<file path="src/rtl/apb3_slave_regbank.sv">
// APB3 completer: word-addressed register bank with fixed wait states and PSLVERR
// on unaligned or out-of-range addresses. All outputs are registered.
module apb3_slave_regbank #(
    parameter int DEPTH       = 48,
    parameter int WAIT_CYCLES = 0
) (
    input  logic        clk,
    input  logic        rst,
    input  logic [7:0]  paddr,
    input  logic        pwrite,
    input  logic        psel,
    input  logic        penable,
    input  logic [31:0] pwdata,
    output logic [31:0] prdata,
    output logic        pready,
    output logic        pslverr
);

    typedef enum logic {IDLE, ACCESS} state_t;

    state_t      state_q, state_d;
    logic [31:0] mem [DEPTH];
    logic [5:0]  idx_q;
    logic        write_q, err_q;
    logic [31:0] wdata_q;
    logic [3:0]  cnt_q;

    logic        setup, complete, abort, ready_set;
    logic        err_in, cur_err, cur_write;
    logic [5:0]  cur_idx;

    assign err_in = (paddr[1:0] != 2'b00) || ({1'b0, paddr[7:2]} >= 7'(DEPTH));

    // With zero wait states pready is raised on the SETUP edge itself, so the
    // response path must see the live bus rather than the latched copy.
    assign cur_idx   = setup ? paddr[7:2] : idx_q;
    assign cur_err   = setup ? err_in     : err_q;
    assign cur_write = setup ? pwrite     : write_q;

    always_comb begin
        state_d   = state_q;
        setup     = 1'b0;
        complete  = 1'b0;
        abort     = 1'b0;
        ready_set = 1'b0;
        case (state_q)
            IDLE: begin
                if (psel && !penable) begin
                    setup     = 1'b1;
                    state_d   = ACCESS;
                    ready_set = (WAIT_CYCLES == 0);
                end
            end
            ACCESS: begin
                if (!psel) begin
                    abort   = 1'b1;
                    state_d = IDLE;
                end else if (penable && pready) begin
                    complete = 1'b1;
                    state_d  = IDLE;
                end else if (!pready && cnt_q <= 4'd1) begin
                    ready_set = 1'b1;
                end
            end
            default: state_d = IDLE;
        endcase
    end

    always_ff @(posedge clk) begin
        if (rst) begin
            state_q <= IDLE;
            prdata  <= '0;
            pready  <= 1'b0;
            pslverr <= 1'b0;
            idx_q   <= '0;
            write_q <= 1'b0;
            err_q   <= 1'b0;
            wdata_q <= '0;
            cnt_q   <= '0;
            for (int i = 0; i < DEPTH; i++) mem[i] <= '0;
        end else begin
            state_q <= state_d;

            if (setup) begin
                idx_q   <= paddr[7:2];
                write_q <= pwrite;
                err_q   <= err_in;
                wdata_q <= pwdata;
                cnt_q   <= 4'(WAIT_CYCLES);
            end else if (state_q == ACCESS && psel && cnt_q != 4'd0) begin
                cnt_q <= cnt_q - 4'd1;
            end

            if (ready_set) begin
                pready  <= 1'b1;
                pslverr <= cur_err;
                prdata  <= (!cur_write && !cur_err) ? mem[cur_idx] : 32'h0;
            end else if (complete || abort) begin
                pready  <= 1'b0;
                pslverr <= 1'b0;
                prdata  <= '0;
            end

            if (complete && write_q && !err_q) mem[idx_q] <= wdata_q;
        end
    end

endmodule

</file>
<file path="config.mk">
export PLATFORM = ihp-sg13g2
export DESIGN_NAME = apb3_slave_regbank
export DESIGN_NICKNAME = d
export VERILOG_FILES = /design/src/rtl/apb3_slave_regbank.sv
export SDC_FILE = /design/constraint.sdc
export NUM_CORES = 2
export LEC_CHECK = 0
export ABC_AREA = 1
export BUFFER_PORTS_ARGS = -buffer_cell sg13g2_buf_2
export CAP_MARGIN = 20
export CORE_ASPECT_RATIO = 1.75
export CORE_UTILIZATION = 46
export CTS_CLUSTER_SIZE = 8
export DETAILED_ROUTE_END_ITERATION = 16
export HOLD_SLACK_MARGIN = 0.06
export PLACE_DENSITY_LB_ADDON = 0.25
export SLEW_MARGIN = 20
export SYNTH_ARGS = -nofsm -noshare
export SYNTH_HDL_FRONTEND = slang
export SYNTH_SLANG_ARGS = --single-unit
</file>
<file path="constraint.sdc">
create_clock -name clk -period 4.7 [get_ports clk]
set_input_delay 0.47 -clock clk [delete_from_list [all_inputs] [get_ports clk]]
set_output_delay 0.47 -clock clk [all_outputs]
set_load 0.02 [all_outputs]
</file>
==> summary.md <==
| Metric | Value |
|---|---|
| Remaining DRCs | `0` |
| Commonest cells after routing, fill and taps aside | `nand2_1 (3108), o21ai_1 (2144), dfrbpq_1 (2127), tiehi (2127), nand3_1 (1896)` |
| R2r setup slk | `1.20 ns` |
| Primary FF master, synth | `dfrbpq_1` |
| Overall Global Routing Usage | `13.8%` |
| Placer congestion estimate | `0.516` |
| Warnings, synthesis | `1` |
| Status | `complete, no violations` |
| RSZ-0062 raised after global routing | `false` |
| Total power | `0.0461 W` |
| P&R area growth vs syn | `15.1%` |
| Global route overflow | `0` |
| Wire length per cell | `34.6 um` |
| Drt via density | `6.31` |
| Initial Util | `46.2%` |
| Worst EP arrival | `3.91 ns` |
| Compound-gate portion of the synthesized area | `10.9%` |
| Cts repair resizes | `0` |
| First-pass GRT wire length | `743000 um` |
| Worst Path Max Fanout | `8` |
| Placed Instances | `14705` |
| Initial antenna violation count | `16` |
| HPWL Detailed | `406000 um` |
| Drt total wl | `524000 um` |
| Final #Nets | `15118` |
| Final setup TNS | `0 ns` |
| IO Pins | `79` |
| Post-synthesis xor/xnor area fraction | `0%` |
| Max Freq | `277 MHz` |
| Post-synthesis sequential area ratio | `53.6%` |
| Synth cell types | `27` |
| Worst setup EP type | `flop` |
| Syn_area_per_cell | `16.1 sq um` |
| Main combinational cell family by area after synthesis | `simple AND/OR/NAND/NOR gates` |
| Most common cell after layout, fill and taps aside | `nand2_1` |
| Vias in the first global route | `89323` |
| Clock tree buffer depth | `4` |
| Hold WC Path Type | `input pin to flop` |
| Reg-to-reg startpoint | `state_q$_SDFF_PP0_` |
| Mux cell area share after synthesis | `0%` |
| NetSw | `0.00860 W` |
| Share of layout cells above drive strength 1 | `3.81%` |
| CTS Buf Count | `339` |
| DRT Pass-1 Iters | `8` |
| Worst Skew | `0.0170 ns` |
| TritonCTS clock tree | `done` |
| Tap Cells | `0` |
| # diodes | `0` |
| CP Launch Point | `psel` |
| H-tree depth | `6` |
| Root buf cell | `buf_16` |
| Pins Over Slew Limit | `0` |
| Total number of vias | `95411` |
| 1st-iter DRT viols | `8682` |
| Post-CTS setup buffers | `0` |
| Combinational share of power | `7.3%` |
| PortBufs | `78` |
| Req. time, crit path | `5.00 ns` |
| Flops & latches, synth | `2127` |
| Slew HR | `66.0%` |
| Die Wd | `527 um` |
| Worst VDD drop | `14.1 mV` |
| Fraction of the mapped netlist area in simple logic gates | `26.0%` |
| P_leak | `13400 nW` |
| Pwr/cell area | `206 nW/um^2` |
| Setup CP Type | `input pin to flop` |
| Total die area | `471000 sq um` |
| Clock Latency Late Sink | `0.45 ns` |
| Gate Count Post-Synth | `12060` |
| Core Region | `421000 sq um` |
| # setup viols final | `0` |
| Clk slew on worst S/H paths | `0.02 ns` |
| Int Pwr | `0.0375 W` |
| R2R cell count | `18` |
| Largest net degree at the start of global routing | `9` |
| Post-Syn Area | `195000 sq um` |
| Setup crit start kind | `input pin` |
| Post-route minimum period | `3.61 ns` |
| ANT nets after route | `0` |
| Clock power share | `39.4%` |
| Non-Filler Instances | `15126` |
| CTS Sinks | `2127` |
| Switching share of total power | `18.6%` |
| Tightest Pin Transition | `0.854 ns` |
| Max-cap violations | `0` |
| Reg-to-Reg End | `prdata[4]$_SDFFE_PP0P_` |
| Site row count | `227` |
| Final Cycle Share | `76.7%` |
| Final hold vios | `0` |
| Worst Setup EP | `prdata[4]$_SDFFE_PP0P_` |
| Max-fanout violation count | `0` |
| Reg power frac | `53.3%` |
| Die Span Y | `895 um` |
| Count of hold buffers inserted by post-cts repair | `20` |
| Final hold slack | `0.250 ns` |
power groups by stage:
stage	registers (W)	clock network (W)	logic, W
2_1_floorplan	0.0248	0	0.00237
3_3_place_gp	0.0248	0	0.00329
3_5_place_dp	0.0248	0	0.00329
4_1_cts	0.0246	0.0181	0.00332
5_1_grt	0.0246	0.0187	0.00370
6_report	0.0246	0.0182	0.00337
registers in the layout, indices dropped and copies added (netlist names), 4 cells and up:
signal / cells
mem: 2048
prdata: 32
wdata_q: 32
idx_q: 6
cnt_q: 4
through the flow:
stage	area, sq um	setup WS (ns)	utilization [%]
after floorplan	210000	2.82	-
after global placement	206000	0.788	48.8
after detailed placement	206000	0.754	48.8
after CTS	224000	1.23	53.1
after global routing	224000	0.928	53.1
final	224000	1.09	53.1
kinds of logic (layout without fill, tap and decap cells):
| family | count (synthesis) | after routing |
|---|---|---|
| other | 1 | 2127 |
| buffers and inverters | 1396 | 2336 |
| AOI/OAI and AO/OA | 2336 | 2336 |
| DFF | 2127 | 2127 |
| and+or+nand+nor | 6200 | 6200 |
Yosys cell counts (all sizes together), types with 2 or more instances:
cell type	count	area, sq um
a22oi	2	21.7
nor2	31	229
nand2	3118	22700
o21ai	2144	19500
nand3	1896	17200
buf	1256	17700
nor3	19	172
dfrbpq	2127	104000
inv	140	773
nor4	2	32.7
nand2b	1131	10300
a21oi	189	1730
metal layers:
metal   GRT usage, %  wire [um]  share of wire (%)
Metal2          36.3     271000                 52
Metal3          18.9     201000                 38
Metal4          1.88      51700                9.9
Metal5             0        517              0.099
cell type report:
class,count,area (sq um)
multi-input combinational,8536,71800
sequential,2127,104000
inverter,140,773
clock buffer,393,17800
timing repair buffer,1802,13800
clock inverter,1,5.44
tie,2127,15400
fill,23919,197000
worst min path at each step:
stage                                      to  cells past startpoint                       from  slack (ns)
floorplan            mem[8][10]$_SDFFCE_PN0P_                      2   mem[8][10]$_SDFFCE_PN0P_        0.26
global placement    mem[33][28]$_SDFFCE_PN0P_                      2  mem[33][28]$_SDFFCE_PN0P_        0.27
detailed placement   mem[19][0]$_SDFFCE_PN0P_                      2   mem[19][0]$_SDFFCE_PN0P_        0.28
CTS                  wdata_q[28]$_SDFFE_PP0P_                      3                 pwdata[28]        0.06
global route         wdata_q[30]$_SDFFE_PP0P_                      3                 pwdata[30]        0.06
finish               wdata_q[23]$_SDFFE_PP0P_                      3                 pwdata[23]        0.25
worst max-delay path: stages:
cell     delay (ns)
buf_2          0.07
inv_2          0.03
nor2_2         0.24
nand2_2        0.24
nand2_1        0.11
nand2_1        0.44
buf_8          0.24
buf_2          0.17
buf_1          0.19
buf_1          0.23
buf_1          0.21
buf_1          0.19
nand3_1        0.08
nand3_1        0.13
nand3_1        0.11
nand2_1        0.16
nand2_1        0.17
nand3_1        0.24
nand3_1        0.09
a21oi_1        0.07
(Power assumes the default switching activity.)
